### src/rtl/nor_bus_arbiter.sv
// Round-robin arbiter and precharge/evaluate sequencer for a precharged wired-NOR bus.
// Optional macro NOR_BUS_PRECHARGE_CHECK_EN adds a sticky err output and checks the bus before EVAL.
module nor_bus_arbiter #(
   parameter int unsigned N_REQ            = 4,
   parameter int unsigned WIDTH            = 8,
   parameter int unsigned PRECHARGE_CYCLES = 1,
   parameter int unsigned EVAL_CYCLES      = 2
) (
   input  logic             clk,
   input  logic             rst,
   input  logic [N_REQ-1:0] req,
   output logic [N_REQ-1:0] grant,
   output logic             pchg,
   output logic [N_REQ-1:0] pd_en,
   input  logic [WIDTH-1:0] bus_in,
   output logic [WIDTH-1:0] rdata,
   output logic [N_REQ-1:0] done,
   output logic             busy
`ifdef NOR_BUS_PRECHARGE_CHECK_EN
   ,
   output logic             err
`endif
);

   localparam int unsigned IW   = $clog2(N_REQ);
   localparam int unsigned CMAX = (PRECHARGE_CYCLES > EVAL_CYCLES) ? PRECHARGE_CYCLES : EVAL_CYCLES;
   localparam int unsigned CW   = $clog2(CMAX + 1);

   typedef enum logic [1:0] {
      S_IDLE,
      S_PRECHARGE,
      S_EVAL,
      S_DONE
   } state_t;

   state_t           r_state;
   logic [N_REQ-1:0] r_grant;
   logic [N_REQ-1:0] r_pd_en;
   logic [N_REQ-1:0] r_done;
   logic [IW-1:0]    r_owner;
   logic [IW-1:0]    r_ptr;
   logic [CW-1:0]    r_cnt;
   logic [WIDTH-1:0] r_rdata;
   logic             r_pchg;
   logic             r_busy;

   logic [N_REQ-1:0] w_req_m;
   logic [N_REQ-1:0] w_win_oh;
   logic [IW-1:0]    w_win_idx;
   logic             w_win_valid;
   logic             w_pre_ok;
   int unsigned      w_idx;

   // The completing owner is masked so it cannot win its own DONE arbitration.
   always_comb begin
      w_req_m = '0;
      case (r_state)
         S_IDLE:  w_req_m = req;
         S_DONE:  w_req_m = req & ~r_grant;
         default: w_req_m = '0;
      endcase
   end

   always_comb begin
      w_win_valid = 1'b0;
      w_win_idx   = '0;
      w_win_oh    = '0;
      w_idx       = 0;
      for (int unsigned k = 0; k < N_REQ; k++) begin
         w_idx = 32'(r_ptr) + k;
         if (w_idx >= N_REQ) w_idx = w_idx - N_REQ;
         if (!w_win_valid && w_req_m[IW'(w_idx)]) begin
            w_win_valid            = 1'b1;
            w_win_idx              = IW'(w_idx);
            w_win_oh               = '0;
            w_win_oh[IW'(w_idx)]   = 1'b1;
         end
      end
   end

`ifdef NOR_BUS_PRECHARGE_CHECK_EN
   logic r_err;
   assign w_pre_ok = &bus_in;
   assign err      = r_err;

   always_ff @(posedge clk or posedge rst) begin
      if (rst)
         r_err <= 1'b0;
      else if (r_state == S_PRECHARGE && r_cnt == CW'(PRECHARGE_CYCLES - 1) && !w_pre_ok)
         r_err <= 1'b1;
   end
`else
   assign w_pre_ok = 1'b1;
`endif

   always_ff @(posedge clk or posedge rst) begin
      if (rst) begin
         r_state <= S_IDLE;
         r_grant <= '0;
         r_pd_en <= '0;
         r_done  <= '0;
         r_owner <= '0;
         r_ptr   <= '0;
         r_cnt   <= '0;
         r_rdata <= '0;
         r_pchg  <= 1'b1;
         r_busy  <= 1'b0;
      end else begin
         r_done <= '0;
         case (r_state)
            S_IDLE: begin
               if (w_win_valid) begin
                  r_grant <= w_win_oh;
                  r_owner <= w_win_idx;
                  r_cnt   <= '0;
                  r_busy  <= 1'b1;
                  r_state <= S_PRECHARGE;
               end
            end
            S_PRECHARGE: begin
               if (r_cnt == CW'(PRECHARGE_CYCLES - 1)) begin
                  r_cnt <= '0;
                  // A failed bus check simply restarts the precharge window.
                  if (w_pre_ok) begin
                     r_pchg  <= 1'b0;
                     r_pd_en <= r_grant;
                     r_state <= S_EVAL;
                  end
               end else begin
                  r_cnt <= r_cnt + 1'b1;
               end
            end
            S_EVAL: begin
               if (r_cnt == CW'(EVAL_CYCLES - 1)) begin
                  r_cnt   <= '0;
                  r_rdata <= bus_in;
                  r_pchg  <= 1'b1;
                  r_pd_en <= '0;
                  r_done  <= r_grant;
                  r_ptr   <= (r_owner == IW'(N_REQ - 1)) ? '0 : r_owner + 1'b1;
                  r_state <= S_DONE;
               end else begin
                  r_cnt <= r_cnt + 1'b1;
               end
            end
            S_DONE: begin
               if (w_win_valid) begin
                  r_grant <= w_win_oh;
                  r_owner <= w_win_idx;
                  r_cnt   <= '0;
                  r_state <= S_PRECHARGE;
               end else begin
                  r_grant <= '0;
                  r_busy  <= 1'b0;
                  r_state <= S_IDLE;
               end
            end
            default: r_state <= S_IDLE;
         endcase
      end
   end

   assign grant = r_grant;
   assign pchg  = r_pchg;
   assign pd_en = r_pd_en;
   assign rdata = r_rdata;
   assign done  = r_done;
   assign busy  = r_busy;

endmodule

### config.mk
export PLATFORM = ihp-sg13g2
export DESIGN_NAME = nor_bus_arbiter
export DESIGN_NICKNAME = d
export VERILOG_FILES = /design/src/rtl/nor_bus_arbiter.sv
export SDC_FILE = /design/constraint.sdc
export NUM_CORES = 1
export LEC_CHECK = 0
export BUFFER_PORTS_ARGS = -buffer_cell sg13g2_buf_2
export CORE_ASPECT_RATIO = 1.2
export CORE_MARGIN = 20
export CORE_UTILIZATION = 45
export DETAILED_ROUTE_END_ITERATION = 12
export HOLD_SLACK_MARGIN = 0.05
export PLACE_DENSITY_LB_ADDON = 0.08
export SLEW_MARGIN = 20
export SYNTH_ARGS = -nofsm -noshare
export SYNTH_HDL_FRONTEND = slang
export SYNTH_SLANG_ARGS = --single-unit
### constraint.sdc
create_clock -name clk -period 1.33 [get_ports clk]
set_input_delay 0.266 -clock clk [delete_from_list [all_inputs] [get_ports clk]]
set_output_delay 0.266 -clock clk [all_outputs]
set_load 0.02 [all_outputs]
### ihp-sg13g2_excerpts/config.mk
# Excerpt of ihp-sg13g2/config.mk
# A value set with ?= is a default, which the design's own settings replace.
export DONT_USE_CELLS += \
sg13g2_lgcp_1 \
sg13g2_sighold \
sg13g2_slgcp_1 \
sg13g2_dfrbp_2
export MIN_ROUTING_LAYER    ?= Metal2
export MAX_ROUTING_LAYER    ?= Metal5
### ihp-sg13g2_excerpts/tech.lef
# Excerpt of ihp-sg13g2/lef/sg13g2_tech.lef
LAYER Metal2
  TYPE ROUTING ;
  DIRECTION VERTICAL ;
  PITCH 0.48 ;
  WIDTH 0.20 ;
END Metal2
LAYER Metal3
  TYPE ROUTING ;
  DIRECTION HORIZONTAL ;
  PITCH 0.42 ;
  WIDTH 0.20 ;
END Metal3
LAYER Metal4
  TYPE ROUTING ;
  DIRECTION VERTICAL ;
  PITCH 0.48 ;
  WIDTH 0.20 ;
END Metal4
LAYER Metal5
  TYPE ROUTING ;
  DIRECTION HORIZONTAL ;
  PITCH 0.42 ;
  WIDTH 0.20 ;
END Metal5
# Excerpt of ihp-sg13g2/lef/sg13g2_stdcell.lef
SITE CoreSite
  CLASS CORE ;
  SIZE 0.48 BY 3.78 ;
END CoreSite
### ihp-sg13g2_excerpts/setRC.tcl
# Excerpt of ihp-sg13g2/setRC.tcl
# kohm/um and pF/um, for estimates until the routed wires are extracted.
set_layer_rc -layer Metal2 -resistance 2.53519E-03 -capacitance 1.69121E-04
set_layer_rc -layer Metal3 -resistance 1.54329E-03 -capacitance 1.82832E-04
set_layer_rc -layer Metal4 -resistance 6.31424E-04 -capacitance 1.66454E-04
set_layer_rc -layer Metal5 -resistance 6.84051E-04 -capacitance 8.57431E-05
set_wire_rc -signal -resistance 2.07259E-03 -capacitance 1.73072E-04
set_wire_rc -clock -resistance 2.48603E-03 -capacitance 1.44812E-04
### ihp-sg13g2_excerpts/cells.lib
/* An excerpt, not the whole library; the values are those that the flow read. It holds, for a
   selection of cell families, the type with the most total area after synthesis (run 1). It also
   covers part of the worst setup path after synthesis (run 1). Delay tables are given for some arcs
   of that path, cut to the rows and columns near its slews and loads. Where several tables fit an
   arc's edges, the slowest sets its delay; tables that set no delay on this path are left out.
   Everything else is left out. */
/* ihp-sg13g2/lib/sg13g2_stdcell_typ_1p20V_25C.lib */
library (sg13g2_stdcell_typ_1p20V_25C) {
  delay_model : table_lookup;
  capacitive_load_unit (1,pf);
  leakage_power_unit : "1pW";
  time_unit : "1ns";
  voltage_unit : "1V";
  input_threshold_pct_fall : 50;
  input_threshold_pct_rise : 50;
  nom_temperature : 25;
  nom_voltage : 1.2;
  output_threshold_pct_fall : 50;
  output_threshold_pct_rise : 50;
  slew_lower_threshold_pct_fall : 20;
  slew_lower_threshold_pct_rise : 20;
  slew_upper_threshold_pct_fall : 80;
  slew_upper_threshold_pct_rise : 80;
  operating_conditions (sg13g2_stdcell_typ_1p20V_25C) {
    process : 1;
    temperature : 25;
    voltage : 1.2;
  }
  lu_table_template (TIMING_DELAY_7x7ds1) {
    variable_1 : input_net_transition;
    variable_2 : total_output_net_capacitance;
  }
  cell (sg13g2_a21oi_1) {
    area : 9.072;
    cell_leakage_power : 114.477;
    pin (Y) {
      direction : "output";
      function : "!((A1*A2)+B1)";
    }
    pin (A1) {
      direction : "input";
      capacitance : 0.00301392;
    }
    pin (A2) {
      direction : "input";
      capacitance : 0.00304949;
    }
    pin (B1) {
      direction : "input";
      capacitance : 0.00287829;
    }
  }
  cell (sg13g2_dfrbpq_1) {
    area : 48.9888;
    cell_leakage_power : 510.516;
    pin (Q) {
      direction : "output";
      function : "IQ";
      timing () {
        related_pin : "CLK";
        timing_sense : non_unate;
        timing_type : rising_edge;
        cell_rise (TIMING_DELAY_7x7ds1) {
          index_1 ("0.0186, 0.0966, 0.174");
          index_2 ("0.001, 0.0234");
          values ( \
            "0.156312, 0.221556", \
            "0.193883, 0.259702", \
            "0.219552, 0.28525" \
          );
        }
      }
    }
    pin (CLK) {
      direction : "input";
      capacitance : 0.00276968;
    }
    pin (D) {
      direction : "input";
      capacitance : 0.00141962;
    }
    pin (RESET_B) {
      direction : "input";
      capacitance : 0.00508666;
    }
    ff (IQ,IQN) {
      clear : "RESET_B'";
      clocked_on : "CLK";
      next_state : "D";
    }
  }
  cell (sg13g2_mux2_1) {
    area : 18.144;
    pin (X) {
      direction : "output";
      function : "(!S*A0)+(S*A1)";
      timing () {
        related_pin : "S";
        timing_sense : negative_unate;
        timing_type : combinational;
        when : "(A0 * !A1)";
        cell_fall (TIMING_DELAY_7x7ds1) {
          index_1 ("0.0186, 0.0966");
          index_2 ("0.001, 0.0234");
          values ( \
            "0.138607, 0.204684", \
            "0.171992, 0.237997" \
          );
        }
      }
    }
    pin (A0) {
      direction : "input";
      capacitance : 0.00278055;
    }
    pin (A1) {
      direction : "input";
      capacitance : 0.00288461;
    }
    pin (S) {
      direction : "input";
      capacitance : 0.00505031;
    }
  }
  cell (sg13g2_nand3_1) {
    area : 9.072;
    pin (Y) {
      direction : "output";
      function : "!(A*B*C)";
      timing () {
        related_pin : "C";
        timing_sense : negative_unate;
        timing_type : combinational;
        cell_fall (TIMING_DELAY_7x7ds1) {
          index_1 ("0.0186, 0.0966");
          index_2 ("0.001, 0.0234");
          values ( \
            "0.0571511, 0.192513", \
            "0.0828929, 0.223763" \
          );
        }
      }
    }
    pin (A) {
      direction : "input";
      capacitance : 0.00287977;
    }
    pin (B) {
      direction : "input";
      capacitance : 0.00300949;
    }
    pin (C) {
      direction : "input";
      capacitance : 0.00297917;
    }
  }
  cell (sg13g2_nor2_2) {
    area : 10.8864;
    pin (Y) {
      direction : "output";
      function : "!(A+B)";
      timing () {
        related_pin : "B";
        timing_sense : negative_unate;
        timing_type : combinational;
        cell_rise (TIMING_DELAY_7x7ds1) {
          index_1 ("0.0966, 0.174, 0.3294");
          index_2 ("0.039, 0.0648");
          values ( \
            "0.179925, 0.255235", \
            "0.212425, 0.289809", \
            "0.266687, 0.354271" \
          );
        }
      }
    }
    pin (A) {
      direction : "input";
      capacitance : 0.00580332;
    }
    pin (B) {
      direction : "input";
      capacitance : 0.00560432;
    }
  }
  cell (sg13g2_o21ai_1) {
    area : 9.072;
    cell_leakage_power : 126.64;
    pin (Y) {
      direction : "output";
      function : "!((A1+A2)*B1)";
    }
    pin (A1) {
      direction : "input";
      capacitance : 0.00337155;
    }
    pin (A2) {
      direction : "input";
      capacitance : 0.0033406;
    }
    pin (B1) {
      direction : "input";
      capacitance : 0.00320963;
    }
  }
}
-- After elaboration in Yosys (flattened, before gate mapping)
Index checks and enable logic that the tools add are counted.
- output and inout port bits: 22
- latch bits: 0
- input port bits: 14
- flip-flop bits (word level): 30
- memory bits (writable): 0
- bits in read-only memories: 0
- memories: 0
- logic and storage cells: 121
- shift operators: 0
- equality and inequality tests: 10
- magnitude comparators: 12
- bitwise operators: 2
- div/mod/pow operators: 0
- $add $sub $neg: 9
- muxes and demuxes: 57
- reduce and logical (&&, ||, !) cells: 21
- $mul: 0
- operator list (operator ; number):
    $mux W4 ; 10
    $mux W2 ; 15
    $pmux W4 S2 ; 3
    $mux W1 ; 17
    $lt A2 B3 Y1 const B ; 4
    $ge A3 B3 Y1 const B ; 3
    $reduce_and A3 Y1 ; 3
    $bmux W1 S2 ; 4
    $demux W1 S2 ; 4
    $ge A2 B1 Y1 const B ; 4
    $ne A2 B2 Y1 const B ; 4
    $pmux W2 S4 ; 1
    $sub A2 B1 Y2 const B ; 4
    $logic_and A1 B1 Y1 ; 7
    $add A2 B2 Y3 const B ; 2
    $eq A2 B2 Y1 const B ; 3
    $pmux W2 S3 ; 1
    $reduce_and A2 Y1 ; 3
    $add A2 B1 Y2 const B ; 2
    $and A4 B4 Y4 ; 1
    $eq A2 B1 Y1 const B ; 2
    $logic_not A2 Y1 ; 2
    $not A4 Y4 ; 1
    $pmux W1 S2 ; 2
    other kinds (6) ; 9

-- Depth between registers and ports, before layout
Gate-level depths: netlist (run 1).
- word-level depth: 17
- mapped depth: 6
- depth with buffers taken out: 5

-- Worst setup path after synthesis (run 1)
OpenSTA, ideal clock, no wires.
- path type: register -> register
- start point: register r_state[1]
- end point: register r_rdata[0], in the netlist rdata[0]
- cell stages (with the launch flop): 5
- setup slack: 0.300 ns
- setup time: 0.122 ns
- path buffers: 1
- arrival: 0.908 ns
- period minus slack after synthesis: 1.030 ns
- path through: dfrbpq_1 nand3_1 nor2_2 buf_8 mux2_1
- longest elaborated chain between the ends: 2
- ends and longest elaborated chain (element ; RTL line ; RTL):
    start, declared ; 36 ; state_t r_state;
    start signal, assigned ; 98 ; r_state <= S_IDLE;
    start signal, assigned ; 117 ; r_state <= S_PRECHARGE;
    start signal, assigned ; 127 ; r_state <= S_EVAL;
    $eq A2 B2 Y1 ; 110 ; case (r_state)
    $reduce_and A2 Y1 (no line) ; n/a ;
    end signal, assigned ; 136 ; r_rdata <= bus_in;
    end, declared ; 43 ; logic [WIDTH-1:0] r_rdata;
No other way between the ends.
A chain may end at the register's enable or synchronous reset.

-- Final worst setup path (run 1)
- start point: register r_state[1]
- end point: register r_grant[1], in the netlist grant[1]
- longest elaborated chain between the ends: 16
- elaborated cells between the ends (all ways): 31
- classes of those cells: eq/ne: 2; mux: 20; reduce/logical: 9
- ends and longest elaborated chain (element ; RTL line ; RTL):
    $eq A2 B2 Y1 or $logic_not A2 Y1 (tied branches) ; 57, 110 ;
    $pmux W4 S2 ; 57 ; case (r_state)
    $bmux W1 S2 ; 72 ; if (!w_win_valid && w_req_m[IW'(w_idx)]) begin
    $mux W1 (not written as such) ; 72 ;
    $mux W1 ; 72 ;
    $logic_not A1 Y1 ; 72 ;
    $logic_and A1 B1 Y1 ; 72 ;
    $mux W1 ; 72 ;
    $logic_not A1 Y1 ; 72 ;
    $logic_and A1 B1 Y1 ; 72 ;
    $mux W1 ; 72 ;
    $logic_not A1 Y1 ; 72 ;
    $logic_and A1 B1 Y1 ; 72 ;
    $mux W4 or $mux W1 (tied branches) ; 72 ;
    $mux W4, or another cell as far along ; 147 ; if (w_win_valid) begin
    $pmux W4 S2 or $reduce_and A2 Y1 (tied branches) ; n/a ;
    end signal, assigned ; 113 ; r_grant <= w_win_oh;
    end signal, assigned ; 148 ; r_grant <= w_win_oh;
    end, declared ; 37 ; logic [N_REQ-1:0] r_grant;
Parallel ways exist; a longest one is shown, timed or not. The select of a mux whose other input is x is not followed.

-- Use of the excerpt's cells after synthesis (run 1)
- instances and area (cell type ; number ; area of all instances (um^2)):
    dfrbpq_1 ; 30 ; 1469.7
    o21ai_1 ; 25 ; 226.8
    a21oi_1 ; 14 ; 127.0
    nand3_1 ; 8 ; 72.6
    mux2_1 ; 3 ; 54.4
    nor2_2 ; 1 ; 10.9
    other types (20) ; 83 ; 816.3
    total ; 164 ; 2777.7

-- Slew, load and delay along the worst setup path after synthesis (run 1)
OpenSTA, ideal clock, no wires.
- path type: register -> register
- clock arrival at the launching flip-flop: 0.0000 ns
- arc by arc (cell type ; pins ; transitions ; slew at the input (ns) ; fanout ; load (pF) ; arc delay (ns)):
    dfrbpq_1 ; CLK -> Q ; rise -> rise ; 0.0000 ; 5 ; 0.0197 ; 0.2018
    nand3_1 ; C -> Y ; rise -> fall ; 0.0891 ; 6 ; 0.0205 ; 0.2024
    nor2_2 ; B -> Y ; fall -> rise ; 0.1900 ; 7 ; 0.0392 ; 0.2187
    buf_8 ; A -> X ; rise -> rise ; 0.1970 ; 10 ; 0.0331 ; 0.1367
    mux2_1 ; S -> X ; rise -> fall ; 0.0378 ; 1 ; 0.0014 ; 0.1481
- arrival: 0.9078 ns
- data required time: 1.2079 ns
- setup slack: 0.3001 ns

==> results_dict.tcl, run 1 <==
set metrics [dict create \
    status "completed" \
    cts_inserted_buffers 9 \
    startpoint_type "flip-flop" \
    root_buffer "buf_4" \
    finalCritPeriodShare_pct 86.4 \
    cts_sinks 30 \
    synthesis.area_um2 2780 \
    cp-end-kind "flip-flop" \
    die_area_um2 14100 \
    grt_pass1_wl_mm 8.28 \
    critPathMaxFanout 8 \
    required_ns 1.43 \
    max_freq_mhz 870 \
    drt-total-wl_mm 5.38 \
    dr.first_iter.drc_count 102 \
    drv_fanout 0 \
    yosysSeqAreaShare_pct 52.9 \
    syn_avg_cell_area_um2 16.9 \
    ys_ff_latch 30 \
    relSlewSlack_pct 89.9 \
    vdd_ir_drop_max_uv 8410 \
    critPathSlowestCell "a22oi_1" \
    cts_resized 0 \
    diodes 0 \
    drive_gt1_share_pct 24.1 \
    taps 0 \
    drcViolationCount 0 \
    dp_hpwl_mm 4.16 \
    htree_levels 3 \
    skew_ns 0.00418 \
    grt_start_max_net_pins 9 \
    path_class "reg -> reg" \
    clock_path_buffers 2 \
    grt_pass1_vias 1305 \
    antenna_found_initial 0 \
    die-height_um 126 \
    grt.overflow.total 0 \
    finalSetupViolCount 0 \
    hold_viol_final 0 \
    core_um2 5950 \
    rsz0062_at_grt "no" \
    p_total_mw 3.82 \
    drv_cap 0 \
    clk_pin_slew_ns 0.04 \
    cts_tree "done" \
    yosysWarnings 1 \
    globalRouteTotalUtil_pct 5.51 \
    finalMaxSlewViolations 0 \
    cts-hold-fix-buffers 0 \
    syn-num-nets 178 \
    worst_pin_slew_ns 0.253 \
    area_delta_synth_final_pct 18.9 \
    critical-path-max-stage-delay_ns 0.19 \
    cp.arrival_ns 1.25 \
    final_cells 224 \
    synthCells 164 \
    first_pass_iters 4 \
    io_pins 36 \
    hold_path.class "in -> reg" \
    p_leak_nw 180 \
    yosys.cell_types.count 26 \
    gp_congestion 0.523 \
    clock_latency_ns 0.22 \
    vias_per_cell 6.13 \
    portBuffers 35 \
    post-cts-setup-buffer-count 0 \
    fin_crit_ns 1.15 \
    die_w_um 112 \
    placed_cells 213 \
    rows 22 \
    detail-route-antenna-nets 0 \
    final_nets 238 \
    p_per_area_nw_per_um2 1160 \
    r2r_setup_slack_ns 0.18 \
    routed-via-count 1374 \
    wl_per_cell_um 24.0 \
    tns_ns 0 \
    initial_core_util_pct 46.7 \
    path_cells "buf_1, nor2_1, a22oi_1, nand2b_1, a21oi_1, o21ai_1" \
]
cells in the final DEF, fill, tap and decap left out, drive strengths merged:
cell type | synthesis | routed
buf | 4 | 62
and2 | 7 | 7
or4 | 1 | 1
nand3 | 8 | 8
xor2 | 1 | 1
a21o | 2 | 2
nor2 | 17 | 17
a21oi | 14 | 14
a22oi | 5 | 5
nor3 | 6 | 6
nand4 | 2 | 2
nand2 | 10 | 10
inv | 10 | 12
nand3b | 3 | 3
o21ai | 25 | 25
or2 | 1 | 1
mux2 | 9 | 9
nor2b | 6 | 6
nor4 | 1 | 1
dfrbpq | 30 | 30
nand2b | 2 | 2
layout make-up:
class,instances,area [um2]
inverter,10,59.9
clock inverter,2,10.9
timing repair buffer,53,452
fill,342,2650
multi-input combinational,120,1180
sequential,30,1470
clock buffer,9,131
state kept, by name, summed over array words and instances, names as in the netlist:
register  cells
done          4
pd_en         4
grant         4
r_ptr         2
r_owner       2
r_cnt         2
busy          1
pchg          1
rdata         8
r_state       2
report_power, final:
part / internal (mW) / switching (mW) / total [mW]
combinational: 0.591 / 0.799 / 1.39
clock: 0.251 / 0.210 / 0.461
sequential: 1.76 / 0.208 / 1.96
total: 2.60 / 1.22 / 3.82
path summary, 6_finish.rpt:
path	endpoint	cells past startpoint	startpoint
worst min-delay path	rdata[1]	2	bus_in[1]
min in group asynchronous	r_state[0]	2	rst
max in group asynchronous	pd_en[0]	3	rst
worst min register to register	busy	2	busy
worst max register to register	grant[1]	6	r_state[1]
worst max-delay path	grant[1]	6	r_state[1]
synth_stat cells, drive strengths merged:
cell	number	area share, %
nand4	2	0.78
a22oi	5	2.0
o21ai	25	8.2
xor2	1	0.52
nor2b	6	2.0
or4	1	0.52
mux2	9	6.3
and2	7	2.3
nand3b	3	1.4
nand2	10	2.6
nand2b	2	0.65
a21o	2	0.91
or2	1	0.33
a21oi	14	4.6
inv	10	2.2
nor3	6	2.0
nor4	1	0.39
nor2	17	4.6
nand3	8	2.6
buf	4	2.5
dfrbpq	30	53
metrics by stage:
stage / hold slack (ns) / utilization, % / instance area (um2) / setup WS (ns)
detailed placement: 0.290 / 53.1 / 3160 / 0.197
floorplan: 0.270 / - / 2780 / 0.300
finish: 0.239 / 55.5 / 3300 / 0.180
CTS: 0.228 / 55.5 / 3300 / 0.186
global placement: 0.294 / 53.1 / 3160 / 0.212
global route: 0.216 / 55.5 / 3300 / 0.0654
metal layers:
| layer | global-route usage (%) | vias to the layer above | wire length [um] |
|---|---|---|---|
| Metal3 | 8.44 | 27 | 2480 |
| Metal2 | 14.4 | 631 | 2810 |
| Metal5 | 0 | - | 0 |
| Metal4 | 0 | 0 | 97 |
| Metal1 | - | 716 | - |
critical path, delay by kind of cell (launching register included):
family	cells	cell delay, ns
buffers and inverters	1	0.13
AO/OA/AOI/OAI	3	0.37
flip-flops	1	0.18
AND/OR/NAND/NOR	2	0.35
logic make-up after synthesis:
logic type	Yosys count	synth area share [%]
AO/OA/AOI/OAI	46	15.6
flip-flops	30	52.9
AND/OR/NAND/NOR	64	20.1
buffers and inverters	14	4.64
XOR/XNOR	1	0.523
multiplexers	9	6.27
Power figures use the tool's default switching activity.
==> run 2, diff against run 1 <==
--- a/config.mk
+++ b/config.mk
@@ -12,6 +12,7 @@
 export DETAILED_ROUTE_END_ITERATION = 12
 export HOLD_SLACK_MARGIN = 0.05
 export PLACE_DENSITY_LB_ADDON = 0.08
+export SETUP_SLACK_MARGIN = 0.3
 export SLEW_MARGIN = 20
 export SYNTH_ARGS = -nofsm -noshare
 export SYNTH_HDL_FRONTEND = slang
==> constraint.sdc (replaced) <==
create_clock -name clk -period 1.33 [get_ports clk]
set_input_delay 0.266 -clock clk [delete_from_list [all_inputs] [get_ports clk]]
set_output_delay 0.266 -clock clk [all_outputs]
set_load 0.01 [all_outputs]
==> run 2 against run 1 <==
  * Clock skew hardly changed
  * Sequential power hardly changed
  * Core utilization rose by 2.7 points
  * Largest cell class unchanged
==> results_dict.tcl, run 2 (synthesized netlist as in run 1, its figures left out) <==
set metrics [dict create \
    wl_per_cell_um 24.3 \
    r2r_setup_slack_ns 0.33 \
    path_cells "buf_8, or2_1, a21oi_2, buf_1, o21ai_1, nand3_1, nand3_1" \
    fill_cells 332 \
    multiInputGateArea_um2 1220 \
    clock_path_buffers 2 \
    r2r_start "r_state[1]" \
    critPathMaxFanout 8 \
    r2r_cells 7 \
    clk_pin_slew_ns 0.04 \
    grt_start_max_net_pins 9 \
    cts_inserted_buffers 9 \
    clock_latency_ns 0.22 \
    vdd_ir_drop_max_uv 10200 \
    area_delta_synth_final_pct 24.6 \
    critPathSlowestCell "dfrbpq_2" \
    startpoint_type "flip-flop" \
    cp-end-kind "flip-flop" \
    vias_per_cell 6.12 \
    finalSetupViolCount 0 \
    relSlewSlack_pct 90.5 \
    path_class "reg -> reg" \
    final_nets 248 \
    grt.overflow.total 0 \
    die-height_um 126 \
    die_area_um2 14100 \
    portBuffers 35 \
    final_common_cell "buf_2" \
    p_per_area_nw_per_um2 1120 \
    detail-route-antenna-nets 0 \
    grt_pass1_wl_mm 8.45 \
    fin_crit_ns 0.996 \
    core_um2 5950 \
    regArea_um2 1480 \
    globalRouteTotalUtil_pct 5.63 \
    antenna_found_initial 0 \
    cp.arrival_ns 1.09 \
    worst_pin_slew_ns 0.237 \
    taps 0 \
    htree_levels 3 \
    max_freq_mhz 1000 \
    holdWs_ns 0.240 \
    grt_pass1_vias 1331 \
    io_pins 36 \
    hold_viol_final 0 \
    setup_ws_ns 0.334 \
    holdPathStages 2 \
    cp_common_cell "nand3_1" \
    root_buffer "buf_4" \
    initial_core_util_pct 46.7 \
    critical-path-max-stage-delay_ns 0.19 \
    dr.first_iter.drc_count 154 \
    r2r_end "r_owner[0]" \
    finalCritPeriodShare_pct 74.9 \
    tns_ns 0 \
    drt-total-wl_mm 5.68 \
    required_ns 1.43 \
    die_w_um 112 \
    min_to "rdata[1]" \
    dp_slack_ns 0.197 \
    rows 22 \
    p_total_mw 3.89 \
    holdCritStartpoint "bus_in[1]" \
    finalMaxSlewViolations 0 \
    drcViolationCount 0 \
    skew_ns 0.00374 \
    mostFrequentLayoutCells "buf_2, o21ai_1, dfrbpq_1" \
    cts_sinks 30 \
    status "completed" \
    drv_fanout 0 \
    diodes 0 \
    hold_path.class "in -> reg" \
    routed-via-count 1431 \
    dp_hpwl_mm 4.16 \
    first_pass_iters 4 \
    p_leak_nw 174 \
    gp_congestion 0.523 \
    drv_cap 0 \
    cts_tree "done" \
    postLayoutCoreUtil_pct 58.2 \
    largest_reg_flops 8 \
    rsz0062_at_grt "yes" \
    drive_gt1_share_pct 31.6 \
]
## run 2: cell types whose count changed in the layout (fill, tap and decap cells not counted), moves of 2 or more
cell,change
buf_4,+2
a21oi_2,+3
a21oi_1,-3
buf_1,+5
dfrbpq_1,-7
dfrbpq_2,+7
buf_2,+2
## run 2: per-stage QoR
step	instances	instance area (um2)
detailed placement	213	3160
floorplan	164	2780
CTS	228	3350
global placement	213	3160
finish	234	3460
global route	234	3460
## run 2: worst max-delay path by stage
stage | depth (start not counted) | slack, ns | endpoint | startpoint
6_report | 7 | 0.33 | r_owner[0] | r_state[1]
5_1_grt | 7 | 0.27 | grant[2] | r_state[1]
4_1_cts | 6 | 0.30 | r_owner[1] | r_state[1]
3_5_place_dp | 6 | 0.20 | grant[1] | req[2]
3_3_place_gp | 5 | 0.21 | grant[0] | req[0]
2_1_floorplan | 4 | 0.30 | rdata[0] | r_state[1]
## run 2: where the power goes
group	total (mW)	switching, mW	internal, mW
registers	1.98	0.209	1.78
clock network	0.461	0.210	0.251
logic	1.44	0.763	0.678
## run 2: metal layers
metal   up-vias  wire length [um]  track usage (%)  share of wire (%)
Metal3       62              2440             8.49                 43
Metal4        0               352                0                6.2
Metal5        -                 0                0                  0
Metal2      632              2880             14.9                 51
Metal1      737                 -                -                  -
## run 2: cell type report
type                       instances  share of cell area (%)
timing repair buffer              63                    16.1
clock buffer                       9                    3.77
inverter                          10                    1.78
multi-input combinational        120                    35.2
clock inverter                     2                   0.314
sequential                        30                    42.8
## run 2: critical path: cells and delay by family, from the launching register on
family / cells / cell delay (ns)
simple gates: 3 / 0.28
buf+inv: 2 / 0.18
flops: 1 / 0.19
compound gates: 2 / 0.20
## run 2: what timing repair did
item / CTS / global route
hold buffers: 0 / 0
setup buffers: 4 / 6
endpoints found under the setup margin: 13 / 19
gates resized for setup: 7 / 16
pin swaps: 2 / 11
